===== config.mk =====
export PLATFORM = ihp-sg13g2
export DESIGN_NAME = mbist_march_controller
export DESIGN_NICKNAME = d
export VERILOG_FILES = /design/src/rtl/mbist_pkg.sv /design/src/rtl/mbist_cmp_pipe.sv /design/src/rtl/mbist_march_controller.sv
export SDC_FILE = /design/constraint.sdc
export NUM_CORES = 1
export LEC_CHECK = 0
export BUFFER_PORTS_ARGS = -buffer_cell sg13g2_buf_2
export CORE_UTILIZATION = 41
export CTS_BUF_LIST = sg13g2_buf_2 sg13g2_buf_4 sg13g2_buf_8
export CTS_CLUSTER_DIAMETER = 30
export DETAILED_ROUTE_END_ITERATION = 12
export SLEW_MARGIN = 25
export SYNTH_ARGS = -nofsm -noshare
export SYNTH_HDL_FRONTEND = slang
export SYNTH_SLANG_ARGS = --single-unit

===== constraint.sdc =====
create_clock -name clk -period 1.1 [get_ports clk]
set_input_delay 0.11 -clock clk [delete_from_list [all_inputs] [get_ports clk]]
set_output_delay 0.11 -clock clk [all_outputs]
set_load 0.02 [all_outputs]

===== src/rtl/mbist_pkg.sv =====
// March C- element table, FSM/op encodings and compare-pipeline tag for the MBIST controller.
// Pure declarations: no latency, no backpressure.
// Table entries run op[0] then op[1]; OP_NONE in op[1] marks a single-op element.
package mbist_pkg;

  typedef enum logic [2:0] {IDLE, LOAD, OP, DRAIN, DONE} state_t;
  typedef enum logic [2:0] {OP_NONE, OP_R0, OP_R1, OP_W0, OP_W1} op_t;
  typedef enum logic [1:0] {DIR_UP, DIR_DOWN, DIR_ANY} dir_t;

  typedef struct packed {
    dir_t          dir;
    op_t [1:0]     op;
  } march_elem_t;

  typedef struct packed {
    logic          en;
    logic [2:0]    idx;
  } cmp_tag_t;

  localparam int MAX_ELEM = 6;

  function automatic march_elem_t mk_elem(dir_t d, op_t first, op_t second);
    march_elem_t e;
    e.dir   = d;
    e.op[0] = first;
    e.op[1] = second;
    return e;
  endfunction

  localparam march_elem_t MARCH_C_MINUS [MAX_ELEM] = '{
    mk_elem(DIR_ANY,  OP_W0, OP_NONE),
    mk_elem(DIR_UP,   OP_R0, OP_W1),
    mk_elem(DIR_UP,   OP_R1, OP_W0),
    mk_elem(DIR_DOWN, OP_R0, OP_W1),
    mk_elem(DIR_DOWN, OP_R1, OP_W0),
    mk_elem(DIR_ANY,  OP_R0, OP_NONE)
  };

  function automatic logic op_is_read(op_t o);
    return (o == OP_R0) || (o == OP_R1);
  endfunction

  function automatic logic op_is_write(op_t o);
    return (o == OP_W0) || (o == OP_W1);
  endfunction

  function automatic logic op_bit(op_t o);
    return (o == OP_R1) || (o == OP_W1);
  endfunction

endpackage


===== src/rtl/mbist_cmp_pipe.sv =====
// Delays {cmp_en, elem_idx} to line up with the comparator result of a read.
// Latency RD_LAT cycles; no backpressure, flush clears every stage.
module mbist_cmp_pipe
  import mbist_pkg::*;
#(
  parameter int RD_LAT = 1
) (
  input  logic       clk,
  input  logic       rst,
  input  logic       flush,
  input  logic       cmp_en,
  input  logic [2:0] elem_idx,
  output logic       dly_cmp_en,
  output logic [2:0] dly_elem_idx
);

  cmp_tag_t stage [RD_LAT];

  always_ff @(posedge clk) begin
    if (rst || flush) begin
      for (int i = 0; i < RD_LAT; i++) begin
        stage[i] <= '0;
      end
    end else begin
      for (int i = RD_LAT - 1; i > 0; i--) begin
        stage[i] <= stage[i-1];
      end
      stage[0] <= '{en: cmp_en, idx: elem_idx};
    end
  end

  assign dly_cmp_en   = stage[RD_LAT-1].en;
  assign dly_elem_idx = stage[RD_LAT-1].idx;

endmodule


===== src/rtl/mbist_march_controller.sv =====
// March C- MBIST sequencer: drives counter/memory strobes and collects a sticky fail through an RD_LAT pipe.
// One memory op per cycle in OP; no backpressure, start is only honoured in IDLE/DONE.
// Optional MBIST_FAIL_STOP_EN: first recorded mismatch ends the run in DONE on the following edge.
module mbist_march_controller
  import mbist_pkg::*;
#(
  parameter int DATA_W   = 8,
  parameter int NUM_ELEM = 6,
  parameter int RD_LAT   = 1
) (
  input  logic              clk,
  input  logic              rst,
  input  logic              start,
  input  logic              cout,
  input  logic              cmp_fail,
  output logic              ld,
  output logic              NbarT,
  output logic              cnt_en,
  output logic              addr_up,
  output logic              mem_we,
  output logic              mem_re,
  output logic [DATA_W-1:0] pat,
  output logic              cmp_en,
  output logic [2:0]        elem_idx,
  output logic              busy,
  output logic              done,
  output logic              fail,
  output logic [2:0]        fail_elem
);

  localparam logic [2:0] LAST_ELEM = 3'(NUM_ELEM - 1);
  localparam logic [1:0] LAST_DRAIN = 2'(RD_LAT - 1);

  state_t      state, state_nxt;
  logic [2:0]  elem_q, elem_nxt;
  logic        op_idx_q, op_idx_nxt;
  logic [1:0]  drain_q, drain_nxt;
  logic        fail_q;
  logic [2:0]  fail_elem_q;
  logic        clr_res;
  logic        run_st;
  logic        stop;
  logic        hit;
  logic        dly_cmp_en;
  logic [2:0]  dly_elem_idx;
  march_elem_t cur;
  op_t         cur_op;
  logic        last_slot;

  assign cur       = MARCH_C_MINUS[elem_q];
  assign cur_op    = cur.op[op_idx_q];
  assign last_slot = op_idx_q || (cur.op[1] == OP_NONE);
  assign run_st    = (state == LOAD) || (state == OP) || (state == DRAIN);
  assign hit       = run_st && dly_cmp_en && cmp_fail;

`ifdef MBIST_FAIL_STOP_EN
  assign stop = run_st && fail_q;
`else
  assign stop = 1'b0;
`endif

  mbist_cmp_pipe #(.RD_LAT(RD_LAT)) u_cmp_pipe (
    .clk          (clk),
    .rst          (rst),
    .flush        (stop),
    .cmp_en       (cmp_en),
    .elem_idx     (elem_q),
    .dly_cmp_en   (dly_cmp_en),
    .dly_elem_idx (dly_elem_idx)
  );

  always_ff @(posedge clk) begin
    if (rst) begin
      state    <= IDLE;
      elem_q   <= '0;
      op_idx_q <= 1'b0;
      drain_q  <= '0;
    end else begin
      state    <= state_nxt;
      elem_q   <= elem_nxt;
      op_idx_q <= op_idx_nxt;
      drain_q  <= drain_nxt;
    end
  end

  // fail_elem only latches the first mismatch of a run
  always_ff @(posedge clk) begin
    if (rst || clr_res) begin
      fail_q      <= 1'b0;
      fail_elem_q <= '0;
    end else if (hit) begin
      fail_q <= 1'b1;
      if (!fail_q) begin
        fail_elem_q <= dly_elem_idx;
      end
    end
  end

  always_comb begin
    state_nxt  = state;
    elem_nxt   = elem_q;
    op_idx_nxt = op_idx_q;
    drain_nxt  = drain_q;
    clr_res    = 1'b0;
    ld         = 1'b0;
    NbarT      = 1'b0;
    cnt_en     = 1'b0;
    mem_we     = 1'b0;
    mem_re     = 1'b0;
    cmp_en     = 1'b0;
    pat        = '0;
    busy       = 1'b0;
    done       = 1'b0;
    addr_up    = (cur.dir != DIR_DOWN);

    unique case (state)
      IDLE: begin
        ld = 1'b1;
        if (start) begin
          state_nxt = LOAD;
          elem_nxt  = '0;
          clr_res   = 1'b1;
        end
      end
      LOAD: begin
        ld         = 1'b1;
        NbarT      = 1'b1;
        busy       = 1'b1;
        op_idx_nxt = 1'b0;
        state_nxt  = OP;
      end
      OP: begin
        NbarT  = 1'b1;
        busy   = 1'b1;
        mem_re = op_is_read(cur_op);
        cmp_en = op_is_read(cur_op);
        mem_we = op_is_write(cur_op);
        pat    = {DATA_W{op_bit(cur_op)}};
        if (last_slot) begin
          cnt_en     = 1'b1;
          op_idx_nxt = 1'b0;
          // cout only ends an element when the counter is actually stepping
          if (cout) begin
            if (elem_q == LAST_ELEM) begin
              state_nxt = DRAIN;
              drain_nxt = '0;
            end else begin
              elem_nxt  = elem_q + 3'd1;
              state_nxt = LOAD;
            end
          end
        end else begin
          op_idx_nxt = 1'b1;
        end
      end
      DRAIN: begin
        NbarT = 1'b1;
        busy  = 1'b1;
        if (drain_q == LAST_DRAIN) begin
          state_nxt = DONE;
        end else begin
          drain_nxt = drain_q + 2'd1;
        end
      end
      DONE: begin
        ld   = 1'b1;
        done = 1'b1;
        if (start) begin
          state_nxt = LOAD;
          elem_nxt  = '0;
          clr_res   = 1'b1;
        end
      end
      default: state_nxt = IDLE;
    endcase

    if (stop) begin
      state_nxt = DONE;
    end
  end

  assign elem_idx  = elem_q;
  assign fail      = fail_q;
  assign fail_elem = fail_elem_q;

endmodule


# After elaboration in Yosys (flattened, before gate mapping)
# Memory sizes are Yosys's and may differ from the RTL's.
# Cells that the tools add are included.
# word_totals
romBits,64
wordCells,91
ram_bits,4
out_inout_bits,24
register_bits,13
latchBits,0
mem_count,2
# op_classes
shift,0
mul,0
addsub,2
eq_ne,17
bitwise_logic,2
n_reduce_logical,23
n_lt_le_gt_ge,2
mux,37
div,0
# memory_table
name,words,word_bits,rd,rd_clocked_by_memory_dff,wr,line,text
(no name shown),8,8,1,0,0,mbist_march_controller.sv:50,assign cur = MARCH_C_MINUS[elem_q];
u_cmp_pipe.stage,1,4,1,0,1,mbist_cmp_pipe.sv:17,cmp_tag_t stage [RD_LAT];
# op_table
cell,n
2-to-1 mux 3 bit,10
2-to-1 mux 8 bit,3
2-to-1 mux 1 bit,14
"== test 3 x 2 -> 1 bit, second input constant",4
case mux 3 bit (4 select lines),1
2-to-1 mux 2 bit,5
AND reduction 5 bit,2
"== test 3 bit, second input constant",3
"!= test 2 x 1 -> 1 bit, second input constant",4
"!= test 2 bit, second input constant",4
logical OR 1 bit,7
"== test 3 x 1 -> 1 bit, second input constant",2
zero test 3 bit,2
case mux 3 bit (2 select lines),1
nonzero test 2 bit,3
OR reduction 3 bit,2
">= comparator 4 bit, second input constant",1
2-to-1 mux 4 bit,1
inverter 3 -> 4 bit,1
case mux 2 bit (2 select lines),1
AND reduction 4 bit,1
OR reduction 4 bit,1
"adder 3 x 1 -> 3 bit, second input constant",1
"adder 2 x 1 -> 2 bit, second input constant",1
other kinds (7),8

# Depth between registers and ports, before layout
# Gate-level depths: netlist of run 1.
# depth
depth_word,10
ltp_mapped,6
ltp_nobuf,4

# Cells and area by module
# From an unflattened synthesis of run 1, not the netlist that was laid out.
# unflattened
cells_unflattened,127
hier_area_um2,1926.9
# modules_own_cells
module,cells_per_inst,n_inst,area_each_um2,seq_area_each_um2
mbist_march_controller,117,1,1676.5,636.9
mbist_cmp_pipe,10,1,250.4,196.0

# Least setup slack after synthesis of run 1
# Ideal clock, no wire load.
# synth_timing
path_type,flip-flop to output port
startpoint,reg state[2]
endpoint,out pat[1]
stages_incl_launch_ff,6
t_arrival_ns,1.046
path_slack_ns,-0.056
n_path_buf,2
required_time_ns,0.990
path_cell_list,dfrbpq_1 > buf_16 > nand2b_2 > nor2_2 > nor2b_1 > buf_1
# synth_between
elab_chain_cells,2
# synth_lines
item,line,text
"start, declared",mbist_march_controller.sv:34,"state_t state, state_nxt;"
"start signal, assigned",mbist_march_controller.sv:79,state <= state_nxt;
== test 3 x 2 -> 1 bit,mbist_march_controller.sv:116,unique case (state)
2-to-1 mux 8 bit,mbist_march_controller.sv:116,
"end, declared",mbist_march_controller.sv:22,"output logic [DATA_W-1:0] pat,"
# Every way passes these cells.

# Worst setup path after layout of run 1
# layout_timing
startpoint,reg state[2]
endpoint,out pat[0]
# The elaborated chain is that of the path after synthesis.

==> results.py, run 1 <==
metrics = {
    "sta": {
        "final-hold-violation-count": 0,
        "finalClockSkew_ps": 15.6,
        "fanout_violations": 0,
        "max_slew_margin_pct": 90.3,
        "rsz0062_at_grt": "true",
        "hold_slack_ps": 78.3,
        "worstMarginPinSlew_ps": 244,
        "fmax_mhz": 911,
        "fin_ws_ps": 1.75,
        "setup_tns_ps": 0,
        "final_count_of_pins_violating_max_slew": 0,
        "fin_crit_ps": 1100,
        "final.period_utilization_pct": 99.8,
        "setup_viol": 0,
    },
    "synthesis": {
        "combined_area_of_all_synthesized_cells_mm2": 0.00196,
        "seq_area_frac_synth_pct": 42.6,
        "ys_ff_latch": 17,
        "netlist-cell-type-count": 32,
        "yosys_warnings": 1,
        "postSynthCellCount": 128,
        "synthesis.area_per_instance_um2": 15.3,
    },
    "global_route": {
        "vias_in_the_first_global_route": 1005,
        "grt_antenna_before_repair": 0,
        "first_pass_grt_wire_length_um": 6220,
        "grt_max_degree": 9,
        "aggregate_global_route_resource_usage_pct": 5.37,
        "grt_remaining_overflow": 0,
    },
    "floorplanning": {
        "core_area_mm2": 0.00441,
        "die_height_um": 104,
        "num_rows": 17,
        "dieArea_mm2": 0.0108,
        "well_tap_count": 0,
        "io_pins": 29,
        "die-width_um": 104,
        "start_util_pct": 44.3,
    },
    "worst_setup_path": {
        "worst_r2r_startpoint": "state[2]$_SDFFE_PP0P_",
        "timing.reg2reg.worst_path_depth": 6,
        "cp_endpoint_kind": "output pin",
        "worstSetupEndpoint": "pat[0]",
        "start_point_of_the_critical_path": "state[2]$_SDFFE_PP0P_",
        "worst_ep_arrival_time_ps": 990,
        "critical_path_class": "reg2out",
        "critical_path.max_fanout": 8,
        "r2r-end": "drain_q[0]$_SDFFE_PP0P_",
        "slack_of_the_worst_reg_to_reg_path_ps": 40,
        "startpoint_type": "flop",
        "critPathRequiredTime_ps": 990,
    },
    "clocking": {
        "cts.sinks": 17,
        "tritoncts.num_buffers": 5,
        "cts_buffer_depth": 2,
        "clockRootBuffer": "buf_2",
        "cts_tree": "built",
        "clock_latency_ps": 200,
        "hold_buffers": 0,
        "clk_pin_slew_worst_paths_ps": 70,
        "htree_levels": 2,
    },
    "power_and_ir_drop": {
        "ir_worst_vdd_mv": 2.20,
        "p_leak_nw": 131,
        "power_per_cell_area_mw_per_mm2": 471,
    },
    "final_layout": {
        "layout-drive-gt1-share_pct": 31.0,
        "fin_nets": 191,
        "insertedDiodeCount": 0,
        "multi_input_area_um2": 934,
        "final-seq-area_um2": 844,
        "nFillCells": 248,
        "final_core_util_pct": 58.3,
        "area_growth_syn_to_layout_pct": 31.5,
    },
    "flow_run": {
        "cap_viol_max_count": 0,
    },
    "placed_design": {
        "dp_hpwl_um": 2940,
        "detailedPlace.worstSlack_ps": 53.5,
        "placement.io_buffers": 28,
        "finalWeightedCongestion": 0.471,
    },
    "route": {
        "drtPass1Iterations": 4,
        "routed_wirelength_um": 4190,
        "vias": 1050,
        "drc_errors": 0,
        "post_drt_via_cell_ratio": 5.61,
        "wl_per_cell_um": 22.4,
        "detail_route.iter0.violations": 85,
        "drtAntennaViolNets": 0,
    },
    "outcome": {
        "run_status": "complete, no violations",
    },
    "hold_path": {
        "timing.hold.worst.class": "in2reg",
    },
}
## how the worst min path moves through the flow
stage	from	endpoint	slack (ps)	cells after the start
after floorplan	rst	u_cmp_pipe.stage[0][0]$_SDFF_PP0_	180	1
after global placement	rst	elem_idx[2]$_SDFFE_PP0P_	290	2
after detailed placement	rst	elem_idx[2]$_SDFFE_PP0P_	290	2
after CTS	rst	elem_idx[2]$_SDFFE_PP0P_	80	2
after global routing	rst	elem_idx[2]$_SDFFE_PP0P_	70	2
final	rst	elem_idx[2]$_SDFFE_PP0P_	80	2
## cell type report
cell class | count | area share [%]
timing repair buffer | 50 | 22.4
clock inverter | 3 | 0.635
sequential | 17 | 32.8
clock buffer | 5 | 1.76
multi-input combinational | 89 | 36.3
inverter | 6 | 1.27
tie | 17 | 4.80
## cells in the mapped netlist
cell | n | area, um2
tiehi | 1 | 7.26
and3_1 | 2 | 25.4
nor2b_1 | 8 | 72.6
buf_4 | 2 | 29.0
inv_1 | 6 | 32.7
buf_1 | 9 | 65.3
a21oi_1 | 10 | 90.7
buf_16 | 1 | 45.4
buf_2 | 3 | 27.2
nor2_1 | 9 | 65.3
nor2_2 | 1 | 10.9
or3_1 | 1 | 12.7
a22oi_1 | 1 | 10.8
nor3_1 | 9 | 81.6
and2_1 | 8 | 72.6
nand3_1 | 5 | 45.4
nor4_2 | 2 | 43.5
dfrbpq_1 | 17 | 833
xor2_1 | 1 | 14.5
o21ai_1 | 7 | 63.5
or2_1 | 1 | 9.07
and4_1 | 1 | 14.5
xnor2_1 | 1 | 14.5
nand2b_1 | 4 | 36.3
or4_1 | 2 | 29.0
a21o_1 | 2 | 25.4
nand2b_2 | 1 | 14.5
a221oi_1 | 3 | 43.5
nand2_1 | 5 | 36.3
mux2_1 | 3 | 54.4
or4_2 | 1 | 16.3
nor2b_2 | 1 | 12.7
## sequential cells by signal (all words and copies together), names as in the netlist
register and flops:
drain_q 2, elem_idx 3, fail 1, fail_elem 3, op_idx_q 1, state 3
u_cmp_pipe.stage 4
## routing by layer
layer   share of wire (%)  track usage (%)  wire, um  vias up
Metal1                  -                -         -      543
Metal2                 57             14.2      2380      480
Metal3                 41             8.11      1700       27
Metal4                2.5                0       104        0
Metal5                  0                0         0        -
## critical path, cell delays in order (launching register included)
cell	delay, ps
dfrbpq_2	210
nand2b_2	140
nor2_2	100
nor2b_2	140
buf_8	110
buf_8	80
## through the flow
step	instances	total power, mW	instance area, um2
after global routing	187	1.26	2570
after floorplan	144	0.924	2080
after detailed placement	168	0.955	2250
after global placement	168	0.953	2250
after CTS	183	1.21	2440
final	187	1.21	2570
## cell usage in the layout (no fill, tap or decap), drive strengths merged, types with 2 or more instances in the layout
cell     n
a21o     2
a21oi   10
a221oi   3
and2     8
and3     2
buf     55
dfrbpq  17
inv      9
mux2     3
nand2    5
nand2b   5
nand3    5
nor2    10
nor2b    9
nor3     9
nor4     2
o21ai    7
or4      3
tiehi   17
## cells by family after synthesis
kind of cell,Yosys count,share of synthesized area [%]
buf+inv,21,10.2
mux,3,2.78
compound gates,23,12.0
simple gates,61,30.6
other cells,1,0.371
flops,17,42.6
xor+xnor,2,1.48
## where the power goes
group          switching, mW  internal, mW  total (mW)
Sequential           0.00551         0.839       0.845
Clock                  0.161        0.0989       0.260
Combinational         0.0662        0.0417       0.108
## timing repair
item,4_1_cts,5_1_grt
resized for setup,12,14
setup buffers,7,5
pin swaps,2,5
endpoints found under the setup margin,12,16
Note: power is estimated with default switching activity, not from simulation.
==> run 2: changes to the inputs <==
CTS_BUF_LIST = sg13g2_buf_16   (was sg13g2_buf_2 sg13g2_buf_4 sg13g2_buf_8)
==> run 2 against run 1 <==
Against the previous run:
- combinational power hardly changed
- clock-buffer cell count stayed put
- sequential share of layout area is 1.0 points lower
- cell area is 2.8% higher
- die area stayed put
- clock skew is 13 ps lower
- global-route usage is 0.068 points lower
- critical path depth is 2 higher
- sequential power is 1% higher
- hold slack better by 75 ps
- register-to-register slack better by 30 ps
- critical path type unchanged
- critical endpoint is now pat[3]
==> results.py, run 2 (synthesized netlist as in run 1, its figures left out) <==
metrics = {
    "outcome": {
        "run_status": "complete, no violations",
    },
    "global_route": {
        "aggregate_global_route_resource_usage_pct": 5.30,
        "grt_remaining_overflow": 0,
        "grt_antenna_before_repair": 0,
        "first_pass_grt_wire_length_um": 6070,
        "grt_max_degree": 9,
        "vias_in_the_first_global_route": 958,
    },
    "sta": {
        "worstMarginPinSlew_ps": 241,
        "fanout_violations": 0,
        "hold_slack_ps": 154,
        "max_slew_margin_pct": 90.4,
        "fin_crit_ps": 1040,
        "final-hold-violation-count": 0,
        "final_count_of_pins_violating_max_slew": 0,
        "fmax_mhz": 962,
        "finalClockSkew_ps": 2.29,
        "final.period_utilization_pct": 94.5,
        "setup_tns_ps": 0,
        "setup_viol": 0,
    },
    "worst_setup_path": {
        "startpoint_type": "flop",
        "critical_path.max_fanout": 8,
        "slowest_stage": "dfrbpq_1",
        "critPathRequiredTime_ps": 990,
        "critical-path-max-stage-delay_ps": 180,
        "critical_path_class": "reg2out",
        "cp_endpoint_kind": "output pin",
        "cells_along_the_critical_path": "buf_4 > nor2_1 > nor3_1 > a21oi_1 > nor2b_2 > buf_8 > buf_2",
        "worst_ep_arrival_time_ps": 930,
    },
    "clocking": {
        "tritoncts.num_buffers": 5,
        "htree_levels": 2,
        "clock_latency_ps": 130,
        "clk_pin_slew_worst_paths_ps": 20,
        "cts_tree": "built",
        "clockRootBuffer": "buf_16",
        "cts.sinks": 17,
        "cts_buffer_depth": 2,
    },
    "final_layout": {
        "registers.top_by_ff_count": "u_cmp_pipe.stage",
        "final_cells": 186,
        "final_core_util_pct": 59.9,
        "largest_register_ff_count": 4,
        "final_cell_mix": "buf_2, tiehi, buf_1",
        "fin_nets": 190,
        "final_area_mm2": 0.00264,
        "layout-drive-gt1-share_pct": 26.3,
        "area_growth_syn_to_layout_pct": 35.2,
        "insertedDiodeCount": 0,
        "most_common_cell_after_layout_fill_and_taps_aside": "buf_2",
    },
    "floorplanning": {
        "die_height_um": 104,
        "start_util_pct": 44.3,
        "num_rows": 17,
        "core_area_mm2": 0.00441,
        "die-width_um": 104,
        "io_pins": 29,
        "well_tap_count": 0,
        "dieArea_mm2": 0.0108,
    },
    "route": {
        "vias": 1012,
        "drc_errors": 0,
        "routed_wirelength_um": 4020,
        "post_drt_via_cell_ratio": 5.44,
        "detail_route.wirelength.metal2_um": 2250,
        "wl_per_cell_um": 21.6,
        "detailroute.wirelength.metal4_um": 152,
        "metal3_wirelength_um": 1610,
        "drtAntennaViolNets": 0,
        "drtPass1Iterations": 4,
        "detail_route.iter0.violations": 79,
    },
    "placed_design": {
        "placement.io_buffers": 28,
        "finalWeightedCongestion": 0.471,
        "placed_cell_area_mm2": 0.00225,
        "dp_hpwl_um": 2940,
        "place_inst": 168,
    },
    "power_and_ir_drop": {
        "power_per_cell_area_mw_per_mm2": 706,
        "p_leak_nw": 128,
        "ir_worst_vdd_mv": 3.01,
    },
    "hold_path": {
        "timing.hold.worst.class": "in2reg",
    },
    "flow_run": {
        "cap_viol_max_count": 0,
    },
}
run 2: cell types whose count changed in the layout (fill, tap and decap cells not counted), sizes merged:
cell | previous run | this run
buf | 55 | 54
run 2: per-layer routing:
layer | global-route usage, % | vias to the layer above | share of wire, %
Metal1 | - | 539 | -
Metal5 | 0 | - | 0
Metal2 | 14.4 | 451 | 56
Metal3 | 7.71 | 22 | 40
Metal4 | 0 | 0 | 3.8
run 2: final timing paths:
check | from | endpoint | slack, ps | cells past startpoint
worst max-delay path | elem_idx[1]$_SDFFE_PP0P_ | pat[3] | 60 | 7
worst min-delay path | rst | elem_idx[2]$_SDFFE_PP0P_ | 150 | 2
worst max register to register | state[1]$_SDFFE_PP0P_ | state[1]$_SDFFE_PP0P_ | 70 | 4
worst min register to register | drain_q[0]$_SDFFE_PP0P_ | drain_q[0]$_SDFFE_PP0P_ | 340 | 2
run 2: critical path, delay by kind of cell (launching register included):
family	cells	cell delay (ps)
buffers and inverters	3	310
and+or+nand+nor	3	230
DFF	1	180
AOI/OAI and AO/OA	1	60
run 2: metrics by stage:
stage	power (mW)	setup WS [ps]
3_5_place_dp	0.955	53.5
2_1_floorplan	0.924	60.8
4_1_cts	1.87	21.7
3_3_place_gp	0.953	66.4
5_1_grt	1.92	-18.7
6_report	1.87	60.0
run 2: timing repair:
| action | in CTS | in global routing |
|---|---|---|
| endpoints found under the setup margin | 8 | 16 |
| setup buffers | 3 | 7 |
| hold buffers | 0 | 0 |
| cloned | 0 | 0 |
| gates resized for setup | 1 | 10 |
| pin swaps | 1 | 2 |
run 2: where the power goes:
part	switching, mW	internal (mW)	total (mW)
logic	0.0656	0.0391	0.105
registers	0.00548	0.848	0.854
clock network	0.238	0.669	0.907
run 2: layout make-up:
type                    instances  area [um2]
clock buffers                   5         227
flip-flops and latches         17         840
tie cells                      17         123
clock inverters                 3        16.3
inverters                       6        32.7
multi-input cells              89         920
fillers                       247        1770
repair buffers                 49         484
==> run 3: changes to the inputs <==
CORE_UTILIZATION = 40   (was 41)
SYNTH_HIERARCHICAL = 1   (was default)
==> run 3 against run 2 <==
Against the previous run:
- routed wire length down 12%
- setup slack worse by 4.3 ps
- cell count shrank 3.8%
- critical path depth decreased by 2
- non-clock buffer count is 6 lower
- synthesized area decreased by 1.5%
- utilization decreased by 2.7 points
- combinational power down 9%
- sequential share of layout area increased by 0.98 points
- via count shrank 5.2%
- sequential power about the same
- clock power decreased by 2.5%
==> results.py, run 3 <==
metrics = {
    "global_route": {
        "grt_max_degree": 9,
        "grt_remaining_overflow": 0,
        "vias_in_the_first_global_route": 1014,
        "aggregate_global_route_resource_usage_pct": 4.91,
        "first_pass_grt_wire_length_um": 5990,
        "grt_antenna_before_repair": 0,
    },
    "worst_setup_path": {
        "startpoint_type": "flop",
        "timing.reg2reg.worst_path_depth": 4,
        "cp_num_buf_inv": 2,
        "worst_r2r_startpoint": "op_idx_q$_SDFFE_PP0P_",
        "critical_path.max_fanout": 8,
        "cp_endpoint_kind": "output pin",
        "crit_family": "simple AND/OR/NAND/NOR gates",
        "cells_along_the_critical_path": "nor2b_2 > nand2_2 > a21oi_2 > buf_8 > buf_2",
        "critical_path_class": "reg2out",
        "critPathRequiredTime_ps": 990,
        "start_point_of_the_critical_path": "state[1]$_SDFFE_PP0P_",
        "worstSetupPathDepth": 5,
        "slowest_stage": "dfrbpq_1",
        "worst_ep_arrival_time_ps": 930,
        "critical-path-max-stage-delay_ps": 210,
    },
    "floorplanning": {
        "well_tap_count": 0,
        "start_util_pct": 43.4,
        "io_pins": 29,
        "core_area_mm2": 0.00444,
        "die-width_um": 104,
        "num_rows": 17,
        "dieArea_mm2": 0.0109,
        "die_height_um": 104,
    },
    "synthesis": {
        "most_instantiated_flip_flop_cell_in_the_synthesis_netlist": "dfrbpq_1",
        "yosys_warnings": 4,
        "postSynthCellCount": 127,
        "synth.largest_area_cell": "dfrbpq_1",
        "netlist_top_cells_area": "dfrbpq_1, a21oi_1, o21ai_1",
        "netlist-cell-type-count": 30,
        "seq_area_frac_synth_pct": 43.2,
        "synthesis.area_per_instance_um2": 15.2,
        "ys_ff_latch": 17,
        "combined_area_of_all_synthesized_cells_mm2": 0.00193,
        "synth_top_area_share_pct": 43.2,
        "yosysMostFrequentCell": "dfrbpq_1",
        "netlist_top_cells_count": "dfrbpq_1, a21oi_1, o21ai_1",
    },
    "sta": {
        "fmax_mhz": 958,
        "max_slew_margin_pct": 89.8,
        "setup_viol": 0,
        "finalClockSkew_ps": 1.87,
        "final.period_utilization_pct": 94.9,
        "setup_tns_ps": 0,
        "final_count_of_pins_violating_max_slew": 0,
        "fin_crit_ps": 1040,
        "worstMarginPinSlew_ps": 257,
        "fanout_violations": 0,
        "final-hold-violation-count": 0,
        "fin_ws_ps": 55.7,
    },
    "route": {
        "drtAntennaViolNets": 0,
        "post_drt_via_cell_ratio": 5.36,
        "detail_route.iter0.violations": 76,
        "wl_per_cell_um": 19.8,
        "routed_wirelength_um": 3540,
        "drtPass1Iterations": 4,
        "drc_errors": 0,
        "metal3_wirelength_um": 1560,
        "vias": 959,
        "detailroute.wirelength.metal4_um": 65,
        "detail_route.wirelength.metal2_um": 1920,
    },
    "placed_design": {
        "dp_hpwl_um": 2810,
        "placement.io_buffers": 28,
        "detailedPlace.worstSlack_ps": 104,
        "finalWeightedCongestion": 0.576,
    },
    "final_layout": {
        "most_common_cell_after_layout_fill_and_taps_aside": "buf_2",
        "layout-drive-gt1-share_pct": 25.7,
        "final-seq-area_um2": 833,
        "fin_nets": 183,
        "area_growth_syn_to_layout_pct": 31.9,
        "final_cell_mix": "buf_2, dfrbpq_1, tiehi",
        "nFillCells": 255,
        "final_core_util_pct": 57.2,
        "registers.top_by_ff_count": "u_cmp_pipe/stage",
        "insertedDiodeCount": 0,
        "multi_input_area_um2": 875,
        "largest_register_ff_count": 4,
    },
    "hold_path": {
        "min_path_cells": 2,
        "min-delay-start": "rst",
        "timing.hold.worst.class": "in2reg",
    },
    "clocking": {
        "tritoncts.num_buffers": 5,
        "cts.sinks": 17,
        "hold_buffers": 0,
        "cts_buffer_depth": 2,
        "clk_pin_slew_worst_paths_ps": 20,
        "clock_latency_ps": 130,
        "clockRootBuffer": "buf_16",
        "htree_levels": 2,
        "cts_tree": "built",
    },
    "power_and_ir_drop": {
        "p_leak_nw": 135,
        "power_per_cell_area_mw_per_mm2": 721,
        "ir_worst_vdd_mv": 3.36,
        "report.power.total_mw": 1.83,
    },
    "flow_run": {
        "cap_viol_max_count": 0,
    },
    "outcome": {
        "run_status": "complete, no violations",
    },
}
==> run 3: changes by cell type in the layout (fill, tap and decap cells not counted), moves of 3 or more <==
cell,previous run,this run
nor2b_1,7,3
nor3_1,9,3
nand2b_1,4,1
buf_1,16,12
dfrbpq_1,13,17
o21ai_1,7,11
nand4_1,0,3
dfrbpq_2,4,0
==> run 3: final timing paths <==
path	to	slack (ps)
max	pat[3]	60
min	op_idx_q$_SDFFE_PP0P_	120
max reg2reg	drain_q[0]$_SDFFE_PP0P_	90
min reg2reg	drain_q[1]$_SDFFE_PP0P_	320
==> run 3: metal layers <==
layer,vias up,global-route usage (%),share of wire [%]
Metal1,522,-,-
Metal4,0,0,1.8
Metal5,-,0,0
Metal2,425,12.5,54
Metal3,12,7.71,44
==> run 3: through the flow <==
| step | std cells | instance area [um2] | hold slack (ps) |
|---|---|---|---|
| 6_report | 179 | 2540 | 120 |
| 3_3_place_gp | 168 | 2220 | 255 |
| 3_5_place_dp | 168 | 2220 | 256 |
| 4_1_cts | 176 | 2470 | 116 |
| 2_1_floorplan | 142 | 2050 | 238 |
| 5_1_grt | 179 | 2540 | 131 |
==> run 3: area by class of cell <==
class                           instances  area share, %
Sequential cell                        17           32.8
Tie cell                               18           5.14
Clock buffer                            5           8.92
Clock inverter                          3          0.642
Inverter                                8           1.71
Multi-Input combinational cell         85           34.4
Timing Repair Buffer                   43           16.4
==> run 3: repair_timing <==
action	in CTS	in global routing
hold endpoints to repair	0	0
setup buffers	0	3
pin swaps	0	3
resized for setup	2	4
endpoints found under the setup margin	10	11
==> run 3: worst register-to-register path, stage delays in order (launching register included) <==
cell and delay [ps]:
dfrbpq_1 220, a21o_1 150, o21ai_1 230, a221oi_1 150
nor3_1 120
==> run 3: kinds of logic (layout without fill, tap and decap cells) <==
group                  after synthesis  count (layout)  synth area share [%]
AOI/OAI and AO/OA                   28              28                  14.7
buffers and inverters               22              59                  11.3
DFF                                 17              17                  43.2
muxes                                4               4                  3.77
other                                3              18                  1.13
and+or+nand+nor                     53              53                  25.9
==> run 3: power breakdown <==
| part | total (mW) | internal, mW | switching [mW] |
|---|---|---|---|
| sequential | 0.853 | 0.848 | 0.00523 |
| combinational | 0.0956 | 0.0316 | 0.0640 |
| clock | 0.884 | 0.668 | 0.215 |
| total | 1.83 | 1.55 | 0.285 |
